This design was run with modified .lib files in place of the original ASAP7 PDK's. Gate delays, capacitances and power were changed (see the excerpt below), so these are not the results of the original ASAP7. The PDK's .lef, .gds and wire RC files are unchanged.

$ cat src/rtl/barrel_rot_arbiter_if.sv
// rtl/barrel_rot_arbiter_if.sv - requester, result and counter signals of the shared rotate arbiter
interface barrel_rot_arbiter_if #(
    parameter int CNT_W = 8
);
    logic             req0_valid;
    logic             req0_ready;
    logic [7:0]       req0_data;
    logic [2:0]       req0_amt;
    logic             req0_dir;
    logic             req1_valid;
    logic             req1_ready;
    logic [7:0]       req1_data;
    logic [2:0]       req1_amt;
    logic             req1_dir;
    logic             out_valid;
    logic             out_ready;
    logic [7:0]       out_data;
    logic             out_id;
    logic [CNT_W-1:0] op_count;

    modport slave (
        input  req0_valid, req0_data, req0_amt, req0_dir,
        input  req1_valid, req1_data, req1_amt, req1_dir,
        input  out_ready,
        output req0_ready, req1_ready,
        output out_valid, out_data, out_id, op_count
    );

    modport master (
        output req0_valid, req0_data, req0_amt, req0_dir,
        output req1_valid, req1_data, req1_amt, req1_dir,
        output out_ready,
        input  req0_ready, req1_ready,
        input  out_valid, out_data, out_id, op_count
    );
endinterface

$ cat src/rtl/barrel_rot_arbiter.sv
// rtl/barrel_rot_arbiter.sv - round-robin sharing of one 8-bit rotate-right shifter between two requesters
module barrel_shifter_8bit (
    input  logic [7:0] data_i,
    input  logic [2:0] sel_i,
    output logic [7:0] data_o
);
    logic [15:0] dbl;

    assign dbl    = {data_i, data_i} >> sel_i;
    assign data_o = dbl[7:0];
endmodule

module barrel_rot_arbiter #(
    parameter logic RR_INIT = 1'b0,
    parameter int   CNT_W   = 8
) (
    input  logic                 clk,
    input  logic                 rst,
    barrel_rot_arbiter_if.slave  bus
);
    logic             out_valid_q, out_valid_d;
    logic [7:0]       out_data_q, out_data_d;
    logic             out_id_q, out_id_d;
    logic             ptr_q, ptr_d;
    logic [CNT_W-1:0] cnt_q, cnt_d;

    logic       slot_free;
    logic       any_valid;
    logic       grant;
    logic       accept;
    logic [7:0] g_data;
    logic [2:0] g_amt;
    logic       g_dir;
    logic [2:0] sel;
    logic [7:0] shift_out;

    assign slot_free = !out_valid_q || bus.out_ready;
    assign any_valid = bus.req0_valid || bus.req1_valid;
    // With a single requester valid, grant follows it; the pointer only breaks ties.
    assign grant     = (bus.req0_valid && bus.req1_valid) ? ptr_q : bus.req1_valid;
    assign accept    = !rst && slot_free && any_valid;

    assign bus.req0_ready = accept && !grant;
    assign bus.req1_ready = accept && grant;

    assign g_data = grant ? bus.req1_data : bus.req0_data;
    assign g_amt  = grant ? bus.req1_amt  : bus.req0_amt;
    assign g_dir  = grant ? bus.req1_dir  : bus.req0_dir;
    // Left by n equals right by (8-n) mod 8.
    assign sel    = g_dir ? (3'd0 - g_amt) : g_amt;

    barrel_shifter_8bit u_shifter (
        .data_i (g_data),
        .sel_i  (sel),
        .data_o (shift_out)
    );

    always_comb begin
        out_valid_d = out_valid_q;
        out_data_d  = out_data_q;
        out_id_d    = out_id_q;
        ptr_d       = ptr_q;
        cnt_d       = cnt_q;
        if (accept) begin
            out_valid_d = 1'b1;
            out_data_d  = shift_out;
            out_id_d    = grant;
            ptr_d       = !grant;
            cnt_d       = cnt_q + CNT_W'(1);
        end else if (bus.out_ready) begin
            out_valid_d = 1'b0;
        end
    end

    always_ff @(posedge clk or posedge rst) begin
        if (rst) begin
            out_valid_q <= 1'b0;
            out_data_q  <= 8'h00;
            out_id_q    <= 1'b0;
            ptr_q       <= RR_INIT;
            cnt_q       <= '0;
        end else begin
            out_valid_q <= out_valid_d;
            out_data_q  <= out_data_d;
            out_id_q    <= out_id_d;
            ptr_q       <= ptr_d;
            cnt_q       <= cnt_d;
        end
    end

    assign bus.out_valid = out_valid_q;
    assign bus.out_data  = out_data_q;
    assign bus.out_id    = out_id_q;
    assign bus.op_count  = cnt_q;
endmodule

$ cat src/flat_wrapper.sv
// flat-port wrapper written by rule: the top's interface ports become plain ports
module barrel_rot_arbiter_flat 
#(
    parameter logic RR_INIT = 1'b0,
    parameter int   CNT_W   = 8
)
  (clk, rst, bus_req0_valid, bus_req0_data, bus_req0_amt, bus_req0_dir, bus_req1_valid, bus_req1_data, bus_req1_amt, bus_req1_dir, bus_out_ready, bus_req0_ready, bus_req1_ready, bus_out_valid, bus_out_data, bus_out_id, bus_op_count);
  barrel_rot_arbiter_if #(.CNT_W(CNT_W)) bus_i ();
  input  logic clk;
  input  logic rst;
  input wire logic [$bits(bus_i.req0_valid)-1:0] bus_req0_valid;
  input wire logic [$bits(bus_i.req0_data)-1:0] bus_req0_data;
  input wire logic [$bits(bus_i.req0_amt)-1:0] bus_req0_amt;
  input wire logic [$bits(bus_i.req0_dir)-1:0] bus_req0_dir;
  input wire logic [$bits(bus_i.req1_valid)-1:0] bus_req1_valid;
  input wire logic [$bits(bus_i.req1_data)-1:0] bus_req1_data;
  input wire logic [$bits(bus_i.req1_amt)-1:0] bus_req1_amt;
  input wire logic [$bits(bus_i.req1_dir)-1:0] bus_req1_dir;
  input wire logic [$bits(bus_i.out_ready)-1:0] bus_out_ready;
  output wire logic [$bits(bus_i.req0_ready)-1:0] bus_req0_ready;
  output wire logic [$bits(bus_i.req1_ready)-1:0] bus_req1_ready;
  output wire logic [$bits(bus_i.out_valid)-1:0] bus_out_valid;
  output wire logic [$bits(bus_i.out_data)-1:0] bus_out_data;
  output wire logic [$bits(bus_i.out_id)-1:0] bus_out_id;
  output wire logic [$bits(bus_i.op_count)-1:0] bus_op_count;
  assign bus_i.req0_valid = bus_req0_valid;
  assign bus_i.req0_data = bus_req0_data;
  assign bus_i.req0_amt = bus_req0_amt;
  assign bus_i.req0_dir = bus_req0_dir;
  assign bus_i.req1_valid = bus_req1_valid;
  assign bus_i.req1_data = bus_req1_data;
  assign bus_i.req1_amt = bus_req1_amt;
  assign bus_i.req1_dir = bus_req1_dir;
  assign bus_i.out_ready = bus_out_ready;
  assign bus_req0_ready = bus_i.req0_ready;
  assign bus_req1_ready = bus_i.req1_ready;
  assign bus_out_valid = bus_i.out_valid;
  assign bus_out_data = bus_i.out_data;
  assign bus_out_id = bus_i.out_id;
  assign bus_op_count = bus_i.op_count;
  barrel_rot_arbiter #(.RR_INIT(RR_INIT), .CNT_W(CNT_W)) u_core (.clk(clk), .rst(rst), .bus(bus_i));
endmodule
$ cat config.mk
export PLATFORM = asap7
export DESIGN_NAME = barrel_rot_arbiter_flat
export DESIGN_NICKNAME = d
export VERILOG_FILES = /design/src/rtl/barrel_rot_arbiter_if.sv /design/src/rtl/barrel_rot_arbiter.sv /design/src/flat_wrapper.sv
export SDC_FILE = /design/constraint.sdc
export NUM_CORES = 1
export LEC_CHECK = 0
export BUFFER_PORTS_ARGS = -buffer_cell BUFx2_ASAP7_75t_R
export CAP_MARGIN = 40
export CORE_MARGIN = 0.5
export CORE_UTILIZATION = 40
export CORNER = TC
export CTS_BUF_LIST = BUFx4_ASAP7_75t_R BUFx8_ASAP7_75t_R
export CTS_CLUSTER_SIZE = 30
export DETAILED_ROUTE_END_ITERATION = 10
export GPL_TIMING_DRIVEN = 1
export PLACE_DENSITY = 0.65
export REMOVE_ABC_BUFFERS = 1
export SLEW_MARGIN = 20
export SYNTH_ARGS = -nofsm -noshare
export SYNTH_HDL_FRONTEND = slang
export SYNTH_HIERARCHICAL = 1
export SYNTH_MINIMUM_KEEP_SIZE = 0
export SYNTH_SLANG_ARGS = --single-unit
export TC_NLDM_LIB_FILES = /design/modified/asap7sc7p5t_AO_RVT_TT_nldm_211120.lib /design/modified/asap7sc7p5t_INVBUF_RVT_TT_nldm_220122.lib /design/modified/asap7sc7p5t_OA_RVT_TT_nldm_211120.lib /design/modified/asap7sc7p5t_SIMPLE_RVT_TT_nldm_211120.lib /design/modified/asap7sc7p5t_SEQ_RVT_TT_nldm_220123.lib
$ cat constraint.sdc
# times in ps, capacitances in fF
create_clock -name clk -period 520 [get_ports clk]
set_clock_uncertainty 5 [all_clocks]
set_input_delay 104 -clock clk [delete_from_list [all_inputs] [get_ports clk]]
set_output_delay 104 -clock clk [all_outputs]
set_load 5 [all_outputs]
$ cat asap7_excerpts/config.mk
# From asap7/config.mk (excerpt)
# The design's config.mk overrides what is set with ?=.
export DONT_USE_CELLS          = *x1p*_ASAP7* *xp*_ASAP7*
export DONT_USE_CELLS          += SDF* ICG*
export IO_PLACER_H             ?= M4
export IO_PLACER_V             ?= M5
export MIN_ROUTING_LAYER       ?= M2
export MIN_CLK_ROUTING_LAYER   ?= M4
export MAX_ROUTING_LAYER       ?= M7
$ cat asap7_excerpts/tech.lef
# From asap7/lef/asap7_tech_1x_201209.lef (excerpt)
LAYER M2
  TYPE ROUTING ;
  DIRECTION HORIZONTAL ;
  WIDTH 0.018 ;
  PITCH 0.045 0.036 ;
END M2
LAYER M3
  TYPE ROUTING ;
  DIRECTION VERTICAL ;
  PITCH 0.036 ;
  WIDTH 0.018 ;
END M3
LAYER M4
  TYPE ROUTING ;
  DIRECTION HORIZONTAL ;
  PITCH 0.048 ;
  WIDTH 0.024 ;
END M4
LAYER M5
  TYPE ROUTING ;
  DIRECTION VERTICAL ;
  PITCH 0.048 ;
  WIDTH 0.024 ;
END M5
LAYER M6
  TYPE ROUTING ;
  DIRECTION HORIZONTAL ;
  PITCH 0.064 ;
  WIDTH 0.032 ;
END M6
LAYER M7
  TYPE ROUTING ;
  DIRECTION VERTICAL ;
  PITCH 0.064 ;
  WIDTH 0.032 ;
  TYPE ROUTING ;
  DIRECTION VERTICAL ;
END M7
# From asap7/lef/asap7sc7p5t_28_R_1x_220121a.lef (excerpt)
SITE asap7sc7p5t
  CLASS CORE ;
  SIZE 0.054 BY 0.270 ;
END asap7sc7p5t
$ cat asap7_excerpts/setRC.tcl
# From asap7/setRC.tcl (excerpt)
# kohm/um and fF/um, for estimates until the routed wires are extracted.
set_layer_rc -layer M2 -resistance 4.62311E-02 -capacitance 1.84542E-01
set_layer_rc -layer M3 -resistance 3.63251E-02 -capacitance 1.53955E-01
set_layer_rc -layer M4 -resistance 2.03083E-02 -capacitance 1.89434E-01
set_layer_rc -layer M5 -resistance 1.93005E-02 -capacitance 1.71593E-01
set_layer_rc -layer M6 -resistance 1.18619E-02 -capacitance 1.76146E-01
set_layer_rc -layer M7 -resistance 1.25311E-02 -capacitance 1.47030E-01
set_wire_rc -signal -resistance 3.23151E-02 -capacitance 1.73323E-01
set_wire_rc -clock -resistance 5.13971E-02 -capacitance 1.44549E-01
$ cat asap7_excerpts/modified/cells.lib
/* modified .lib: these are not the original PDK's values */
/* An excerpt, not the whole library; the values are the modified ones that the flow read. Cells:
   for some kinds of gate, the type with the most instances after synthesis of run 1. It also covers
   part of the worst setup path after synthesis of run 1. Some of that path's arcs have their delay
   table, with only the index points near the path's slews and loads. Of an arc's conditions, only
   those that set its delay on the path are kept. The other tables are samples, cut to their first
   index points. Units and nominal conditions, the same in each file, are given once. Everything
   else is left out. */
/* /design/modified/asap7sc7p5t_AO_RVT_TT_nldm_211120.lib (modified) */
library (asap7sc7p5t_AO_RVT_TT_nldm_211120) {
  delay_model : table_lookup;
  capacitive_load_unit (1,ff);
  leakage_power_unit : "1pW";
  time_unit : "1ps";
  voltage_unit : "1V";
  input_threshold_pct_fall : 50;
  input_threshold_pct_rise : 50;
  nom_voltage : 0.7;
  output_threshold_pct_fall : 50;
  output_threshold_pct_rise : 50;
  slew_lower_threshold_pct_fall : 10;
  slew_lower_threshold_pct_rise : 10;
  slew_upper_threshold_pct_fall : 90;
  slew_upper_threshold_pct_rise : 90;
  lu_table_template (delay_template_7x7_x1) {
    variable_1 : input_net_transition;
    variable_2 : total_output_net_capacitance;
  }
  cell (AO21x1_ASAP7_75t_R) {
    area : 0.08748;
    leakage_power () {
      value : 195.346;
    }
    pin (Y) {
      direction : output;
      function : "(A1 * A2) + (B)";
      timing () {
        related_pin : "B";
        timing_sense : positive_unate;
        timing_type : combinational;
        when : "(!A1 * A2)";
        cell_fall (delay_template_7x7_x1) {
          index_1 ("5, 10");
          index_2 ("0.72, 1.44, 2.88, 5.76");
          values ( \
            "21.2262, 24.3384, 29.7105, 39.5759", \
            "22.4996, 25.6121, 30.9809, 40.8521" \
          );
        }
      }
    }
    pin (A1) {
      direction : input;
      capacitance : 0.43926;
      rise_capacitance : 0.43926;
      fall_capacitance : 0.432508;
    }
    pin (A2) {
      direction : input;
      capacitance : 0.450316;
      rise_capacitance : 0.450316;
      fall_capacitance : 0.449992;
    }
    pin (B) {
      direction : input;
      capacitance : 0.450882;
      rise_capacitance : 0.445963;
      fall_capacitance : 0.450882;
    }
  }
  cell (AOI221x1_ASAP7_75t_R) {
    area : 0.20412;
    pin (Y) {
      direction : output;
      function : "(!A1 * !B1 * !C) + (!A1 * !B2 * !C) + (!A2 * !B1 * !C) + (!A2 * !B2 * !C)";
      timing () {
        related_pin : "C";
        timing_sense : negative_unate;
        timing_type : combinational;
        when : "(A1 * !A2 * B1 * !B2)";
        cell_rise (delay_template_7x7_x1) {
          index_1 ("10, 20");
          index_2 ("0.72, 1.44");
          values ( \
            "14.1387, 18.5187", \
            "17.2072, 21.5269" \
          );
        }
      }
    }
    pin (A1) {
      direction : input;
      capacitance : 0.696999;
      rise_capacitance : 0.6838;
      fall_capacitance : 0.696999;
    }
    pin (A2) {
      direction : input;
      capacitance : 0.660015;
      rise_capacitance : 0.653162;
      fall_capacitance : 0.660015;
    }
    pin (B1) {
      direction : input;
      capacitance : 0.696748;
      rise_capacitance : 0.686919;
      fall_capacitance : 0.696748;
    }
    pin (B2) {
      direction : input;
      capacitance : 0.664473;
      rise_capacitance : 0.659571;
      fall_capacitance : 0.664473;
    }
    pin (C) {
      direction : input;
      capacitance : 0.686711;
      rise_capacitance : 0.686711;
      fall_capacitance : 0.686129;
    }
  }
}
/* /design/modified/asap7sc7p5t_INVBUF_RVT_TT_nldm_220122.lib (modified) */
library (asap7sc7p5t_INVBUF_RVT_TT_nldm_211120) {
  lu_table_template (delay_template_7x7_x1) {
    variable_1 : input_net_transition;
    variable_2 : total_output_net_capacitance;
  }
  cell (BUFx6f_ASAP7_75t_R) {
    area : 0.1458;
    leakage_power () {
      value : 401.087;
    }
    pin (Y) {
      direction : output;
      function : "A";
      timing () {
        related_pin : "A";
        timing_sense : positive_unate;
        timing_type : combinational;
        cell_fall (delay_template_7x7_x1) {
          index_1 ("10, 20, 40");
          index_2 ("2.88, 5.76, 11.52");
          values ( \
            "15.9172, 17.9426, 21.3332", \
            "19.1344, 21.131, 24.522", \
            "24.5463, 26.6421, 30.1509" \
          );
        }
      }
    }
    pin (A) {
      direction : input;
      capacitance : 1.14273;
      rise_capacitance : 1.14161;
      fall_capacitance : 1.14273;
    }
  }
  cell (INVx1_ASAP7_75t_R) {
    area : 0.04374;
    leakage_power () {
      value : 81.8541;
    }
    pin (Y) {
      direction : output;
      function : "!A";
      timing () {
        related_pin : "A";
        timing_sense : negative_unate;
        timing_type : combinational;
        cell_fall (delay_template_7x7_x1) {
          index_1 ("5, 10");
          index_2 ("1.44, 2.88");
          values ( \
            "5.62547, 8.76233", \
            "6.80693, 9.94066" \
          );
        }
      }
    }
    pin (A) {
      direction : input;
      capacitance : 0.458747;
      rise_capacitance : 0.458747;
      fall_capacitance : 0.458539;
    }
  }
}
/* /design/modified/asap7sc7p5t_OA_RVT_TT_nldm_211120.lib (modified) */
library (asap7sc7p5t_OA_RVT_TT_nldm_211120) {
  lu_table_template (delay_template_7x7_x1) {
    variable_1 : input_net_transition;
    variable_2 : total_output_net_capacitance;
  }
  power_lut_template (power_template_7x7_x1) {
    variable_1 : input_transition_time;
    variable_2 : total_output_net_capacitance;
  }
  cell (OA21x2_ASAP7_75t_R) {
    area : 0.10206;
    leakage_power () {
      value : 231.169;
    }
    pin (Y) {
      direction : output;
      function : "(A1 * B) + (A2 * B)";
      timing () {
        related_pin : "A1";
        timing_sense : positive_unate;
        timing_type : combinational;
        cell_rise (delay_template_7x7_x1) {
          index_1 ("20, 40");
          index_2 ("1.44, 2.88");
          values ( \
            "20.1652, 22.9884", \
            "24.5081, 27.3924" \
          );
        }
      }
      internal_power () {
        related_pin : "B";
        when : "(!A1 * A2)";
        rise_power (power_template_7x7_x1) {
          index_1 ("5, 10");
          index_2 ("1.44, 2.88, 5.76");
          values ( \
            "0.23342, 0.244699, 0.256144", \
            "0.228443, 0.239383, 0.25112" \
          );
        }
      }
    }
    pin (A1) {
      direction : input;
      capacitance : 0.582418;
      rise_capacitance : 0.574502;
      fall_capacitance : 0.582418;
    }
    pin (A2) {
      direction : input;
      capacitance : 0.614136;
      rise_capacitance : 0.61312;
      fall_capacitance : 0.614136;
    }
    pin (B) {
      direction : input;
      capacitance : 0.601287;
      rise_capacitance : 0.601287;
      fall_capacitance : 0.593367;
    }
  }
}
/* /design/modified/asap7sc7p5t_SIMPLE_RVT_TT_nldm_211120.lib (modified) */
library (asap7sc7p5t_SIMPLE_RVT_TT_nldm_211120) {
  lu_table_template (delay_template_7x7_x1) {
    variable_1 : input_net_transition;
    variable_2 : total_output_net_capacitance;
  }
  power_lut_template (power_template_7x7_x1) {
    variable_1 : input_transition_time;
    variable_2 : total_output_net_capacitance;
  }
  cell (AND2x2_ASAP7_75t_R) {
    area : 0.08748;
    leakage_power () {
      value : 158.773;
    }
    pin (Y) {
      direction : output;
      function : "(A * B)";
      timing () {
        related_pin : "A";
        timing_sense : positive_unate;
        timing_type : combinational;
        cell_rise (delay_template_7x7_x1) {
          index_1 ("5, 10, 20");
          index_2 ("1.44, 2.88");
          values ( \
            "14.52, 17.1975", \
            "15.4251, 18.0945", \
            "17.1501, 19.8149" \
          );
        }
      }
    }
    pin (A) {
      direction : input;
      capacitance : 0.483326;
      rise_capacitance : 0.483326;
      fall_capacitance : 0.470103;
    }
    pin (B) {
      direction : input;
      capacitance : 0.526322;
      rise_capacitance : 0.526025;
      fall_capacitance : 0.526322;
    }
  }
  cell (NAND2x1_ASAP7_75t_R) {
    area : 0.08748;
    leakage_power () {
      value : 127.73;
    }
    pin (Y) {
      direction : output;
      function : "(!A) + (!B)";
      timing () {
        related_pin : "A";
        timing_sense : negative_unate;
        timing_type : combinational;
        cell_rise (delay_template_7x7_x1) {
          index_1 ("5, 10");
          index_2 ("0.72, 1.44, 2.88");
          values ( \
            "7.05643, 9.07208, 13.0035", \
            "8.2229, 10.3047, 14.223" \
          );
        }
      }
      internal_power () {
        related_pin : "B";
        rise_power (power_template_7x7_x1) {
          index_1 ("5, 10, 20");
          index_2 ("0.72, 1.44");
          values ( \
            "0.238491, 0.247978", \
            "0.229108, 0.236541", \
            "0.219827, 0.225482" \
          );
        }
      }
    }
    pin (A) {
      direction : input;
      capacitance : 1.0595;
      rise_capacitance : 1.0595;
      fall_capacitance : 1.02075;
    }
    pin (B) {
      direction : input;
      capacitance : 1.05965;
      rise_capacitance : 1.05806;
      fall_capacitance : 1.05965;
    }
  }
  cell (NOR2x1_ASAP7_75t_R) {
    area : 0.08748;
    leakage_power () {
      value : 122.274;
    }
    pin (Y) {
      direction : output;
      function : "(!A * !B)";
      timing () {
        related_pin : "A";
        timing_sense : negative_unate;
        timing_type : combinational;
        cell_rise (delay_template_7x7_x1) {
          index_1 ("5, 10, 20");
          index_2 ("0.72, 1.44");
          values ( \
            "7.40693, 9.64603", \
            "8.60691, 10.8637", \
            "10.5121, 13.0233" \
          );
        }
      }
    }
    pin (A) {
      direction : input;
      capacitance : 0.931265;
      rise_capacitance : 0.896281;
      fall_capacitance : 0.931265;
    }
    pin (B) {
      direction : input;
      capacitance : 0.945977;
      rise_capacitance : 0.945977;
      fall_capacitance : 0.94368;
    }
  }
  cell (OR4x1_ASAP7_75t_R) {
    area : 0.10206;
    leakage_power () {
      value : 81.7207;
    }
    pin (Y) {
      direction : output;
      function : "(A) + (B) + (C) + (D)";
      timing () {
        related_pin : "A";
        timing_sense : positive_unate;
        timing_type : combinational;
        cell_rise (delay_template_7x7_x1) {
          index_1 ("5, 10, 20");
          index_2 ("0.72, 1.44");
          values ( \
            "9.04265, 11.0967", \
            "10.1782, 12.2225", \
            "12.1312, 14.1767" \
          );
        }
      }
    }
    pin (A) {
      direction : input;
      capacitance : 0.500787;
      rise_capacitance : 0.500787;
      fall_capacitance : 0.497698;
    }
    pin (B) {
      direction : input;
      capacitance : 0.463558;
      rise_capacitance : 0.454502;
      fall_capacitance : 0.463558;
    }
    pin (C) {
      direction : input;
      capacitance : 0.460133;
      rise_capacitance : 0.451104;
      fall_capacitance : 0.460133;
    }
    pin (D) {
      direction : input;
      capacitance : 0.476475;
      rise_capacitance : 0.466025;
      fall_capacitance : 0.476475;
    }
  }
  cell (TIEHIx1_ASAP7_75t_R) {
    area : 0.04374;
    leakage_power () {
      value : 0.832991;
    }
    pin (H) {
      direction : output;
      function : "1";
    }
  }
  cell (XNOR2x2_ASAP7_75t_R) {
    area : 0.16038;
    leakage_power () {
      value : 421.036;
    }
    pin (Y) {
      direction : output;
      function : "(A * B) + (!A * !B)";
      timing () {
        related_pin : "A";
        timing_sense : positive_unate;
        timing_type : combinational;
        when : "B";
        cell_rise (delay_template_7x7_x1) {
          index_1 ("5, 10, 20");
          index_2 ("1.44, 2.88");
          values ( \
            "21.2269, 24.8092", \
            "22.3461, 25.928", \
            "24.5253, 28.0953" \
          );
        }
      }
    }
    pin (A) {
      direction : input;
      capacitance : 0.700312;
      rise_capacitance : 0.697243;
      fall_capacitance : 0.700312;
    }
    pin (B) {
      direction : input;
      capacitance : 0.677051;
      rise_capacitance : 0.677051;
      fall_capacitance : 0.601754;
    }
  }
}
/* /design/modified/asap7sc7p5t_SEQ_RVT_TT_nldm_220123.lib (modified) */
library (asap7sc7p5t_SEQ_RVT_TT_nldm_220123) {
  lu_table_template (delay_template_7x7) {
    variable_1 : input_net_transition;
    variable_2 : total_output_net_capacitance;
  }
  power_lut_template (passive_power_template_7x1) {
    variable_1 : input_transition_time;
  }
  cell (DFFASRHQNx1_ASAP7_75t_R) {
    area : 0.37908;
    leakage_power () {
      value : 375.122;
    }
    pin (QN) {
      direction : output;
      function : "IQN";
      timing () {
        related_pin : "CLK";
        timing_sense : non_unate;
        timing_type : rising_edge;
        cell_rise (delay_template_7x7) {
          index_1 ("5, 10, 20");
          index_2 ("0.72, 1.44, 2.88");
          values ( \
            "36.9259, 40.6603, 46.8012", \
            "38.1677, 41.9008, 48.0459", \
            "40.5836, 44.3292, 50.4676" \
          );
        }
      }
    }
    pin (CLK) {
      direction : input;
      capacitance : 0.347174;
      rise_capacitance : 0.347174;
      fall_capacitance : 0.345822;
      internal_power () {
        when : "(!D * !RESETN * !SETN * !QN)";
        rise_power (passive_power_template_7x1) {
          index_1 ("5, 10, 20");
          values ( \
            "0.349788, 0.345981, 0.339589" \
          );
        }
      }
    }
    pin (D) {
      direction : input;
      capacitance : 0.421259;
      rise_capacitance : 0.421259;
      fall_capacitance : 0.419066;
    }
    pin (RESETN) {
      direction : input;
      capacitance : 0.554842;
      rise_capacitance : 0.554842;
      fall_capacitance : 0.552993;
    }
    pin (SETN) {
      direction : input;
      capacitance : 0.809588;
      rise_capacitance : 0.80793;
      fall_capacitance : 0.809588;
    }
    ff (IQN,IQNN) {
      clear : "!SETN";
      clocked_on : "CLK";
      next_state : "!D";
      preset : "!RESETN";
    }
  }
}
(results with the modified .lib)
# [Word-level counts from Yosys, hierarchy flattened]
# Index checks and enable logic that the tools add are counted.
[op_classes] n_addsub=2 mul=0 n_div=0 order_cmp=0 n_eq_ne=0 shift=1 n_mux=7 bitwise_logic=0 n_reduce_logical=11
[ops] cell="$shr A16 B3 Y8" n=1
[ops] cell="$add A8 B1 Y8 const B" n=1
[ops] cell="$mux W8" n=1
[ops] cell="$mux W3" n=2
[ops] cell="$logic_and A1 B1 Y1" n=5
[ops] cell="$mux W1" n=4
[ops] cell="$logic_not A1 Y1" n=3
[ops] cell="$sub A1 B3 Y3 const A" n=1
[ops] cell="$logic_or A1 B1 Y1" n=2
[ops] cell="$reduce_bool A2 Y1" n=1
[word_totals] regBits=19 latch_bits=0 ram_bits=0 romBits=0 input_bits=29 out_inout_bits=20 memories=0

# [Depth between registers and ports, before layout]
# Gate-level depths: netlist of run 1.
[depth] ltp_word=6 depth_mapped=11 depth_no_buf=9

# [Cells and area by module]
# Netlist of run 1, hierarchy kept.
[by_module_without_submodules] mod="barrel_rot_arbiter" n_inst=1 cells_each=118 area_per_inst_um2=16.432 seq_area_each_um2=7.203
[by_module_without_submodules] mod="barrel_shifter_8bit" n_inst=1 cells_each=50 area_per_inst_um2=5.278 seq_area_each_um2=0.000

# [Worst setup path after synthesis of run 1]
# OpenSTA, ideal clock, no wires.
[synth_path] kind="input port to flip-flop" start="in bus_req1_valid" end="reg u_core.out_data_q[4], in the netlist u_core/bus.out_data[4]" setup_ps=13.2 arrival_time_ps=312.1 slack_ps=189.6 stages=10 path_buffers=3 cell_sequence="INVx1 -> AO21x1 -> BUFx2 -> AO21x1 -> BUFx6f -> BUFx6f -> OA21x2 -> AO22x1 -> AOI221x1 -> OA21x2"
[synth_between] elab_chain_len=6 word_cells_on_any_way=10 cone_classes="add/sub (1); shift (1); mux (5); reduce/logical (3)"
[synth_lines] element="start: declaration" line="flat_wrapper.sv:15" source="input wire logic [$bits(bus_i.req1_valid)-1:0] bus_req1_valid;"
[synth_lines] element="$logic_and A1 B1 Y1" line="barrel_rot_arbiter.sv:40" source="assign grant = (bus.req0_valid && bus.req1_valid) ? ptr_q : bus.req1_valid;"
[synth_lines] element="$mux W1 *" line="barrel_rot_arbiter.sv:40"
[synth_lines] element="$mux W3" line="barrel_rot_arbiter.sv:47" source="assign g_amt = grant ? bus.req1_amt : bus.req0_amt;"
[synth_lines] element="$sub A1 B3 Y3" line="barrel_rot_arbiter.sv:50" source="assign sel = g_dir ? (3'd0 - g_amt) : g_amt;"
[synth_lines] element="$mux W3 *" line="barrel_rot_arbiter.sv:50"
[synth_lines] element="net u_core.sel[1]" line="barrel_rot_arbiter.sv:34" source="logic [2:0] sel;"
[synth_lines] element="$shr A16 B3 Y8 *" line="barrel_rot_arbiter.sv:9" source="assign dbl = {data_i, data_i} >> sel_i;"
[synth_lines] element="net u_core.shift_out[4]" line="barrel_rot_arbiter.sv:35" source="logic [7:0] shift_out;"
[synth_lines] element="end signal: assignment" line="barrel_rot_arbiter.sv:84" source="out_data_q <= out_data_d;"
[synth_lines] element="end: declaration" line="barrel_rot_arbiter.sv:22" source="logic [7:0] out_data_q, out_data_d;"
# Mark *: on every way through the listed nets, which the timed path passes. The rest lies on a longest branch.
# A chain may end at the register's enable or synchronous reset.

# [Worst setup path in the final report of run 1]
[layout_path] start="in bus_req1_valid" end="out bus_req1_ready"
[layout_between] elab_chain_len=3 word_cells_on_any_way=5 cone_classes="mux (1); reduce/logical (4)"
[layout_lines] element="$logic_and A1 B1 Y1 / $logic_or A1 B1 Y1 (equally long branches)" line="barrel_rot_arbiter.sv:40, barrel_rot_arbiter.sv:38"
[layout_lines] element="$mux W1 / $logic_and A1 B1 Y1 (equally long branches)" line="barrel_rot_arbiter.sv:40, barrel_rot_arbiter.sv:41"
[layout_lines] element="$logic_and A1 B1 Y1 *" line="barrel_rot_arbiter.sv:44" source="assign bus.req1_ready = accept && grant;"
[layout_lines] element="end: declaration" line="flat_wrapper.sv:21" source="output wire logic [$bits(bus_i.req1_ready)-1:0] bus_req1_ready;"
# Every way passes the cells marked *; elsewhere a longest branch is shown, timed or not.

# [Use of the excerpt's cells after synthesis of run 1]
[synth_cells_by_type] lib_cell="INVx1" n=30 area_um2=1.312
[synth_cells_by_type] lib_cell="DFFASRHQNx1" n=19 area_um2=7.203
[synth_cells_by_type] lib_cell="OA21x2" n=18 area_um2=1.837
[synth_cells_by_type] lib_cell="NAND2x1" n=18 area_um2=1.575
[synth_cells_by_type] lib_cell="AND2x2" n=15 area_um2=1.312
[synth_cells_by_type] lib_cell="AO21x1" n=13 area_um2=1.137
[synth_cells_by_type] lib_cell="NOR2x1" n=6 area_um2=0.525
[synth_cells_by_type] lib_cell="AOI221x1" n=5 area_um2=1.021
[synth_cells_by_type] lib_cell="XNOR2x2" n=5 area_um2=0.802
[synth_cells_by_type] lib_cell="BUFx6f" n=3 area_um2=0.437
[synth_cells_by_type] lib_cell="OR4x1" n=2 area_um2=0.204
[synth_cells_by_type] lib_cell="TIEHIx1" n=1 area_um2=0.044
[synth_cells_by_type] lib_cell="types not in the excerpt (15)" n=33 area_um2=4.301
[synth_cells_by_type] lib_cell="total" n=168 area_um2=21.710

# [Cell delays on the worst setup path before layout of run 1]
# OpenSTA, ideal clock, no wires.
[synth_launch] kind="input port to flip-flop" input_arrival_ps=104.0
[synth_path_arcs] lib_cell="INVx1" pins="A -> Y" edge_in_out="rise -> fall" input_slew_ps=0.0 fanout=3 load_cap_fF=1.69 cell_delay_ps=5.0
[synth_path_arcs] lib_cell="AO21x1" pins="B -> Y" edge_in_out="fall -> fall" input_slew_ps=8.3 fanout=3 load_cap_fF=2.86 cell_delay_ps=30.5
[synth_path_arcs] lib_cell="BUFx2" pins="A -> Y" edge_in_out="fall -> fall" input_slew_ps=24.1 fanout=10 load_cap_fF=4.46 cell_delay_ps=27.9
[synth_path_arcs] lib_cell="AO21x1" pins="A1 -> Y" edge_in_out="fall -> fall" input_slew_ps=17.7 fanout=1 load_cap_fF=1.14 cell_delay_ps=26.0
[synth_path_arcs] lib_cell="BUFx6f" pins="A -> Y" edge_in_out="fall -> fall" input_slew_ps=12.9 fanout=7 load_cap_fF=7.27 cell_delay_ps=19.8
[synth_path_arcs] lib_cell="BUFx6f" pins="A -> Y" edge_in_out="fall -> fall" input_slew_ps=11.7 fanout=10 load_cap_fF=6.84 cell_delay_ps=19.1
[synth_path_arcs] lib_cell="OA21x2" pins="A1 -> Y" edge_in_out="fall -> fall" input_slew_ps=11.2 fanout=4 load_cap_fF=1.95 cell_delay_ps=20.8
[synth_path_arcs] lib_cell="AO22x1" pins="A1 -> Y" edge_in_out="fall -> fall" input_slew_ps=10.2 fanout=1 load_cap_fF=0.69 cell_delay_ps=27.0
[synth_path_arcs] lib_cell="AOI221x1" pins="C -> Y" edge_in_out="fall -> rise" input_slew_ps=11.3 fanout=1 load_cap_fF=0.57 cell_delay_ps=13.7
[synth_path_arcs] lib_cell="OA21x2" pins="A1 -> Y" edge_in_out="rise -> rise" input_slew_ps=21.1 fanout=1 load_cap_fF=0.42 cell_delay_ps=18.4
[synth_path_end] arrival_time_ps=312.1 t_required_ps=501.8 slack_ps=189.6

(results with the modified .lib)
==> key figures, run 1 <==
Status
  – Outcome: finished, final reports clean

Critical path
  – Worst path arrival time: between 200 and 250 ps
  – Crit start category: primary input
  – Start point of the critical path: bus_req1_valid
  – Critical R2R Launch: u_core/ptr_q
  – WP data required: approximately 410 ps
  – Crit path kind: primary input to output pin
  – R2R cell count: 6
  – Critical path capture point type: output pin
  – Largest fanout on the critical path: 6
  – RR Endpoint: u_core/bus.out_data[1]
  – Flop2flop setup slack: about 220 ps

Timing
  – Max_slew headroom: between 50% and 60%
  – Worst setup margin: between 150 and 200 ps
  – Final min period: ~340 ps
  – Fin Hold WS: about 39 ps
  – Slew Limit Fails: 0
  – Final hold violation count: 0
  – Final worst-path cycle share: 64.5%
  – Worst-margin pin slew: about 140 ps
  – Final setup fails: 0
  – Final setup TNS: 0 ps
  – Fmax: between 2000 and 3000 MHz
  – RSZ-0062 raised after global routing: false

Finish
  – Layout Nets: between 200 and 300
  – Diodes inserted: 0
  – Share of layout cells above drive strength 1: between 40% and 50%
  – Area growth from synthesis to layout: 24.6%

Drt
  – Vias per cell: between 5 and 6
  – Vias: 1,578
  – Final wirelength: ~350 um
  – WL/cell: approximately 1.2 um
  – DRT iter0 DRCs: 60
  – Final ANT Viol Nets: 0
  – Residual DRC: 0
  – First-pass DRT Iterations: 4

Synthesis
  – Ys Warns: 34
  – Post-synthesis cell type count: 27
  – Syn avg cell area: 0.129 sq um
  – Sequential area share after synthesis: about 33%
  – Yosys reg bits: 19
  – Syn Inst Count: roughly 170
  – Synth Cell Area: approximately 22 sq um
  – Synth async-reset ratio: between 90% and 100%
  – Synth Flop Type: DFFASRHQNx1

CTS
  – Later-pin clock latency in the skew report: 44 ps
  – Post-CTS Setup Repair Bufs: 0
  – CTS buffer count: 3
  – Max clock buf depth: 2
  – Clock-pin slew on the worst setup and hold paths: about 17 ps
  – Root Buffer: BUFx4
  – CTS tree: built
  – CTS Hold Bufs: 0
  – H-tree depth: 1
  – CTS sink count: 19
  – Post-CTS Resized: 0

Die
  – Initial Util: between 40 and 50%
  – Die Y: between 8 and 9 um
  – # IOs: ~50
  – Die Area: ~70 sq um
  – Rows: 27
  – Core area: 53.1 sq um
  – Die W: approximately 8.4 um

Placement
  – Final HPWL DP: 283 um
  – Dpl ws: 143 ps
  – Global placer's final weighted congestion: 0.517
  – Port Buffers: 48

Min path
  – Hold Path Stages: 2
  – Min-delay src: u_core/bus.op_count[7]
  – Hold crit path type: flop to flop
  – WHS Endpoint: u_core/bus.op_count[7]

Power
  – Power per standard cell area: slightly below 9000 nW/um^2
  – Leakage: around 22 nW
  – Peak VDD IR: about 1.4 mV

Run
  – Max cap viols: 0

GRT
  – Largest net degree at the start of global routing: 20
  – First-pass GRT wire length: around 600 um
  – GR Overflow Total: 0
  – GRT Util Overall: 6.66%
  – Vias in the first global route: approximately 1,500
==> state kept, by name, indices dropped and copies added, names as in the netlist <==
signal,flops
u_core/bus.out_id,1
u_core/bus.out_valid,1
u_core/ptr_q,1
u_core/bus.out_data,8
u_core/bus.op_count,8
==> worst max-delay path: stages <==
cell	delay, ps
BUFx2	16
INVx1	9
AO221x1	50
NOR2x2	18
BUFx2	27
==> cells in the final DEF, fill, tap and decap left out, drive strengths merged <==
cell,synthesis,layout
OR3,2,2
AO221,1,1
OA21,18,18
BUF,7,52
NAND2,18,18
NOR2,7,7
XNOR2,8,8
OAI22,1,1
OR2,1,1
OAI21,3,3
DFFASRHQN,19,19
OR4,2,2
OR5,1,1
AO22,11,11
AOI21,2,2
INV,31,32
XOR2,2,2
TIEHI,1,19
AOI221,5,5
AO21,13,13
AND2,15,15
==> layout make-up <==
| class | count | area [sq um] |
|---|---|---|
| inverter | 31 | 1.40 |
| multi-input combinational | 110 | 12.1 |
| fill | 336 | 26.1 |
| clock buffer | 3 | 0.306 |
| tie | 19 | 0.831 |
| clock inverter | 1 | 0.0437 |
| sequential | 19 | 7.20 |
| timing repair buffer | 49 | 3.59 |
| tap | 54 | 1.57 |
==> power breakdown <==
group	leakage, nW	switching [mW]	total, mW	internal (mW)
Combinational	17.5	0.0639	0.122	0.0580
Clock	0.392	0.0107	0.0196	0.00884
Sequential	4.49	0.0132	0.0959	0.0827
Total	22.4	0.0878	0.237	0.150
==> metrics by stage <==
step | util [%] | instances | power, mW | cell area [sq um]
detailed placement | 50.2 | 282 | 0.220 | 26.7
floorplan | - | 179 | 0.194 | 21.5
global placement | 50.2 | 282 | 0.219 | 26.7
finish | 50.9 | 286 | 0.237 | 27.0
CTS | 50.9 | 286 | 0.239 | 27.0
global route | 50.9 | 286 | 0.247 | 27.0
==> kinds of logic after synthesis <==
group	synth area share, %
other	0.201
buffers and inverters	10.9
and+or+nand+nor	19.1
AOI/OAI and AO/OA	29.1
DFF	33.2
xor gates and xnor gates	7.59
==> worst max path at each step <==
stage,slack [ps],to,depth (start not counted)
2_1_floorplan,137,bus_req0_ready,3
3_3_place_gp,144,u_core/bus.out_data[1],8
3_5_place_dp,143,u_core/bus.out_data[1],8
4_1_cts,184,bus_req1_ready,5
5_1_grt,178,u_core/bus.out_data[1],8
6_report,185,bus_req1_ready,5
==> synth_stat cells (3+ instances only) <==
| master | number | area share, % |
|---|---|---|
| NOR2x1 | 6 | 2.4 |
| XNOR2x2 | 5 | 3.7 |
| AO22x1 | 11 | 6.6 |
| AOI221x1 | 5 | 4.7 |
| OA21x2 | 18 | 8.5 |
| BUFx6f | 3 | 2.0 |
| OAI21x1 | 3 | 1.6 |
| INVx1 | 30 | 6.0 |
| AND2x2 | 15 | 6.0 |
| XNOR2x1 | 3 | 2.4 |
| DFFASRHQNx1 | 19 | 33 |
| NAND2x1 | 18 | 7.3 |
| AO21x1 | 13 | 5.2 |
==> routing by layer <==
metal	up-vias	GRT usage, %	wire (um)
M1	656	-	-
M2	818	16.0	150
M3	80	12.6	159
M4	24	1.64	22
M5	0	2.41	13
M6	0	0	0
M7	-	0	0
(Power assumes the default switching activity.)
==> run 2, diff against run 1 <==
--- a/config.mk
+++ b/config.mk
@@ -14,7 +14,7 @@
 export CTS_CLUSTER_SIZE = 30
 export DETAILED_ROUTE_END_ITERATION = 10
 export GPL_TIMING_DRIVEN = 1
-export PLACE_DENSITY = 0.65
+export PLACE_DENSITY = 0.67
 export REMOVE_ABC_BUFFERS = 1
 export SLEW_MARGIN = 20
 export SYNTH_ARGS = -nofsm -noshare
==> constraint.sdc (replaced) <==
# times in ps, capacitances in fF
create_clock -name clk -period 280 [get_ports clk]
set_clock_uncertainty 5 [all_clocks]
set_input_delay 56 -clock clk [delete_from_list [all_inputs] [get_ports clk]]
set_output_delay 56 -clock clk [all_outputs]
set_load 5 [all_outputs]
(results with the modified .lib)
==> run 2 against run 1 <==
Register-to-register slack lost 180 ps. Setup slack worse by 150 ps. Die area did not move. Sequential cell count unchanged. Critical endpoint unchanged. Largest power group unchanged. Power increased by 88%. Critical path type is now flop to output pin. Cell count increased by 2.4%.
==> key figures, run 2 (synthesized netlist as in run 1, its figures left out) <==
Status
  – Outcome: finished, final reports clean

Critical path
  – Crit start category: flop
  – RR Endpoint: u_core/bus.out_data[0]
  – Critical R2R Launch: u_core/ptr_q
  – Crit path kind: flop to output pin
  – R2R cell count: 9
  – Critical path capture point type: output pin
  – Flop2flop setup slack: approximately 36 ps
  – WP data required: 219 ps
  – Largest fanout on the critical path: 3
  – Worst path arrival time: approximately 190 ps

Drt
  – WL/cell: ~1.1 um
  – DRT iter0 DRCs: 20
  – Final wirelength: about 330 um
  – M4 WL post-DR: roughly 18 um
  – First-pass DRT Iterations: 3
  – M2 wire length: around 150 um
  – Vias: ~1,600
  – M3 WL: ~150 um
  – Final ANT Viol Nets: 0
  – Vias per cell: approximately 5.4
  – Residual DRC: 0

Placement
  – Global placer's final weighted congestion: roughly 0.50
  – Cells after DPL: between 200 and 300
  – Port Buffers: 48
  – Area after DPL: around 27 sq um
  – Final HPWL DP: between 200 and 300 um

Timing
  – Final setup fails: 0
  – Max_slew headroom: between 70 and 80%
  – Final min period: 250 ps
  – Fmax: between 4000 and 5000 MHz
  – Final setup TNS: 0 ps
  – RSZ-0062 raised after global routing: false
  – Final hold violation count: 0
  – Final worst-path cycle share: 89.2%
  – Slew Limit Fails: 0
  – Worst-margin pin slew: roughly 84 ps

Power
  – Clock network power share: under 10%
  – NetSw: roughly 160 uW
  – Reg power frac: between 40% and 50%
  – Internal power: 282 uW
  – Leakage: between 20 and 25 nW
  – Switching part of the total: between 30% and 40%
  – Comb power frac: around half
  – Peak VDD IR: approximately 2.7 mV
  – Power per standard cell area: 16,100 nW/um^2

Finish
  – Fin area: between 20 and 30 sq um
  – Layout Nets: approximately 270
  – Final Util: a little over half
  – Area growth from synthesis to layout: 27.7%
  – Commonest non-fill, non-tap cells in the layout: BUFx2, INVx1, DFFASRHQNx1, TIEHIx1
  – Commonest non-fill, non-tap cell in the layout: BUFx2
  – Diodes inserted: 0
  – Share of layout cells above drive strength 1: between 40% and 50%
  – Non-Filler Instances: just under 300

Die
  – Core area: between 50 and 60 sq um
  – Die Area: 70.0 sq um
  – Initial Util: 40.9%
  – Rows: 27
  – Die W: roughly 8.4 um
  – # IOs: between 40 and 50
  – Die Y: roughly 8.4 um

GRT
  – Largest net degree at the start of global routing: 23
  – GRT Util Overall: under 10%
  – GR Overflow Total: 0
  – Vias in the first global route: 1,431
  – First-pass GRT wire length: between 500 and 600 um

CTS
  – CTS Hold Bufs: 0
  – Max clock buf depth: 2
  – Root Buffer: BUFx4
  – Clock-pin slew on the worst setup and hold paths: 17 ps
  – Post-CTS Resized: 0
  – H-tree depth: 1
  – CTS buffer count: 3
  – Later-pin clock latency in the skew report: between 40 and 50 ps
  – Post-CTS Setup Repair Bufs: 0
  – CTS tree: built
  – CTS sink count: 19

Min path
  – Hold crit path type: primary input to flop
  – WHS Endpoint: u_core/bus.out_valid
  – Min-delay src: bus_out_ready
  – Hold Path Stages: 2

Run
  – Max cap viols: 0
==> run 2: worst max path at each step <==
stage                         startpoint  cells past startpoint  slack (ps)                endpoint
global placement         bus_req1_amt[0]                     10           5  u_core/bus.out_data[4]
floorplan                 bus_req1_valid                      7         -13  u_core/bus.out_data[6]
finish              u_core/bus.out_valid                      4          30          bus_req1_ready
CTS                 u_core/bus.out_valid                      4          30          bus_req1_ready
detailed placement       bus_req1_amt[0]                     10           4  u_core/bus.out_data[4]
global route        u_core/bus.out_valid                      4          24          bus_req1_ready
==> run 2: metal layers <==
layer	vias to the layer above	share of wire, %	global-route usage [%]
M4	24	5.4	1.40
M3	62	46	11.7
M1	669	-	-
M6	0	0	0
M2	825	44	14.6
M5	0	3.9	2.60
M7	-	0	0
==> run 2: layout make-up <==
cell class	instances	area (sq um)
multi-input combinational	110	12.1
timing repair buffer	56	4.26
fill	333	25.4
clock buffer	3	0.306
sequential	19	7.20
inverter	31	1.40
tie	19	0.831
tap	54	1.57
clock inverter	1	0.0583
==> run 2: power by group through the flow <==
stage          logic, mW  registers (mW)  clock network, mW
5_1_grt            0.241           0.180             0.0392
3_3_place_gp       0.232           0.180                  0
6_report           0.231           0.178             0.0361
4_1_cts            0.233           0.178             0.0371
2_1_floorplan      0.184           0.177                  0
3_5_place_dp       0.233           0.181                  0
==> run 2: worst max-delay path, stage by stage, from the launching register on <==
cell and delay (ps):
DFFASRHQNx1 57, INVx4 8, AO221x1 37, NOR2x2 15
BUFx2 26
==> run 2: stage by stage <==
stage	setup WS [ps]	power [mW]	hold WS (ps)
floorplan	-13.4	0.361	39.8
global placement	4.65	0.412	38.6
detailed placement	4.26	0.413	38.8
CTS	29.9	0.448	18.4
global route	24.1	0.461	18.2
finish	30.3	0.445	19.1
==> run 3, diff against run 2 <==
--- a/config.mk
+++ b/config.mk
@@ -5,6 +5,7 @@
 export SDC_FILE = /design/constraint.sdc
 export NUM_CORES = 1
 export LEC_CHECK = 0
+export ABC_AREA = 1
 export BUFFER_PORTS_ARGS = -buffer_cell BUFx2_ASAP7_75t_R
 export CAP_MARGIN = 40
 export CORE_MARGIN = 0.5
@@ -14,7 +15,7 @@
 export CTS_CLUSTER_SIZE = 30
 export DETAILED_ROUTE_END_ITERATION = 10
 export GPL_TIMING_DRIVEN = 1
-export PLACE_DENSITY = 0.67
+export PLACE_DENSITY = 0.65
 export REMOVE_ABC_BUFFERS = 1
 export SLEW_MARGIN = 20
 export SYNTH_ARGS = -nofsm -noshare
(results with the modified .lib)
==> run 3 against run 2 <==
Setup slack got worse by 1.7 ps. Register-to-register slack got worse by 7 ps. Via count up 14%. Largest cell class unchanged.
==> key figures, run 3 <==
Timing
  – Final hold violation count: 0
  – Fmax: ~4000 MHz
  – RSZ-0062 raised after global routing: false
  – Final min period: approximately 250 ps
  – Slew Limit Fails: 0
  – Final setup fails: 0
  – Worst-margin pin slew: ~51 ps
  – Fin Hold WS: approximately 17 ps
  – Max_slew headroom: a little over four fifths
  – Final worst-path cycle share: approximately nine tenths
  – Worst setup margin: between 20 and 30 ps

CTS
  – Post-CTS Resized: 0
  – Later-pin clock latency in the skew report: between 40 and 50 ps
  – CTS Hold Bufs: 0
  – H-tree depth: 1
  – CTS tree: built
  – CTS sink count: 19
  – Clock-pin slew on the worst setup and hold paths: 17 ps
  – Max clock buf depth: 2
  – Post-CTS Setup Repair Bufs: 0
  – Root Buffer: BUFx4
  – CTS buffer count: 3

GRT
  – Largest net degree at the start of global routing: 21
  – GRT Util Overall: approximately 6.2%
  – First-pass GRT wire length: between 700 and 800 um
  – Vias in the first global route: 1,865
  – GR Overflow Total: 0

Die
  – Core area: approximately 67 sq um
  – # IOs: roughly 50
  – Die W: about 9.4 um
  – Die Y: 9.38 um
  – Rows: 30
  – Initial Util: about two fifths
  – Die Area: 88.0 sq um

Synthesis
  – Synth area leaders: DFFASRHQNx1, NAND3x1, NAND2x2
  – Ys Warns: 34
  – Post-synthesis cell type count: 22
  – Yosys top cell by area: DFFASRHQNx1
  – Most common cell in the netlist: NAND3x1
  – Syn Inst Count: 202
  – Top post-synthesis cells by count: NAND3x1, INVx1, NAND2x1
  – Sequential area share after synthesis: about 26%
  – Synth Cell Area: 28.1 sq um
  – Syn avg cell area: 0.139 sq um
  – Synth async-reset ratio: 100%
  – Synth Flop Type: DFFASRHQNx1
  – Yosys reg bits: 19
  – Area share of the largest cell type after synthesis: between 20 and 30%

Power
  – Design Power: around 530 uW
  – Power per standard cell area: between 15,000 and 20,000 nW/um^2
  – Peak VDD IR: approximately 3.8 mV
  – Leakage: between 20 and 30 nW

Finish
  – Area of the multi-input gates: between 15 and 20 sq um
  – FILL cells: approximately 380
  – Share of layout cells above drive strength 1: between 40% and 50%
  – Commonest non-fill, non-tap cell in the layout: BUFx2
  – Area growth from synthesis to layout: 21.1%
  – Fin area: roughly 34 sq um
  – Layout Nets: between 300 and 400
  – Final Util: between 50 and 60%
  – Commonest non-fill, non-tap cells in the layout: BUFx2, NAND3x1, INVx1, NAND2x1
  – Register area: 7.20 sq um
  – Diodes inserted: 0

Drt
  – DRT iter0 DRCs: 4
  – Final ANT Viol Nets: 0
  – Vias per cell: approximately 5.4
  – Residual DRC: 0
  – WL/cell: approximately 1.2 um
  – Final wirelength: roughly 400 um
  – First-pass DRT Iterations: 2
  – Vias: around 1,800

Critical path
  – CP top delay family: simple AND/OR/NAND/NOR gates
  – Worst path arrival time: roughly 290 ps
  – Largest fanout on the critical path: 10
  – CP peak stage delay: between 50 and 60 ps
  – Slowest cell on the critical path: DFFASRHQNx1
  – Critical path capture point type: flop
  – Crit path kind: flop to flop
  – Crit path cell chain: NAND2x2 -> NAND2x2 -> BUFx6f -> AND2x2 -> AO21x2 -> NAND2x1 -> NAND3x1 -> NAND3x1 -> NAND2x2 -> AND2x2 -> AO21x2
  – WP buf/inv: 1
  – WP data required: roughly 320 ps
  – Crit start category: flop
  – Most frequent CP cell: NAND2x2

Placement
  – Final HPWL DP: 342 um
  – Global placer's final weighted congestion: 0.488
  – Area after DPL: 33.7 sq um
  – Port Buffers: between 40 and 50
  – Dpl ws: between 4 and 5 ps

Min path
  – Hold crit path type: primary input to asynchronous set/reset pin

Run
  – Max cap viols: 0

Status
  – Outcome: finished, final reports clean
==> run 3: path summary, 6_finish.rpt <==
check                                               to  slack [ps]                 start  depth (start not counted)
worst min-delay path            u_core/bus.op_count[5]          17                   rst                          2
max in group asynchronous       u_core/bus.out_data[6]         240                   rst                          2
worst min register to register    u_core/bus.out_valid          40  u_core/bus.out_valid                          1
min in group clk                  u_core/bus.out_valid          18         bus_out_ready                          2
worst max-delay path            u_core/bus.out_data[7]          29          u_core/ptr_q                         11
worst max register to register  u_core/bus.out_data[7]          29          u_core/ptr_q                         11
==> run 3: routing by layer <==
| metal | up-vias | GRT usage, % | routed length [um] |
|---|---|---|---|
| M7 | - | 0 | 0 |
| M6 | 0 | 0 | 0 |
| M5 | 0 | 1.57 | 18 |
| M4 | 33 | 1.93 | 21 |
| M3 | 72 | 12.9 | 196 |
| M2 | 936 | 13.4 | 153 |
| M1 | 753 | - | - |
==> run 3: layout make-up <==
class,count,share of cell area [%]
clock buffers,3,0.900
clock inverters,1,0.129
inverters,32,5.49
multi-input cells,143,51.3
flip-flops and latches,19,21.2
well taps,60,5.14
tie cells,19,2.44
repair buffers,57,13.5
==> run 3: cells by family after synthesis <==
logic type | Yosys count | synth area share (%)
compound gates | 27 | 9.96
xor+xnor | 5 | 2.96
buf+inv | 39 | 12.1
flops | 19 | 25.6
other cells | 1 | 0.156
simple gates | 111 | 49.1
==> run 3: where the power goes <==
group	switching [mW]	internal [mW]	leakage, nW
Clock	0.0197	0.0164	0.392
Sequential	0.0222	0.156	4.34
Combinational	0.181	0.135	24.1
==> run 3: through the flow <==
stage,std cells,setup TNS (ps)
floorplan,213,-389
global placement,330,0
detailed placement,330,0
CTS,334,0
global route,334,0
finish,334,0
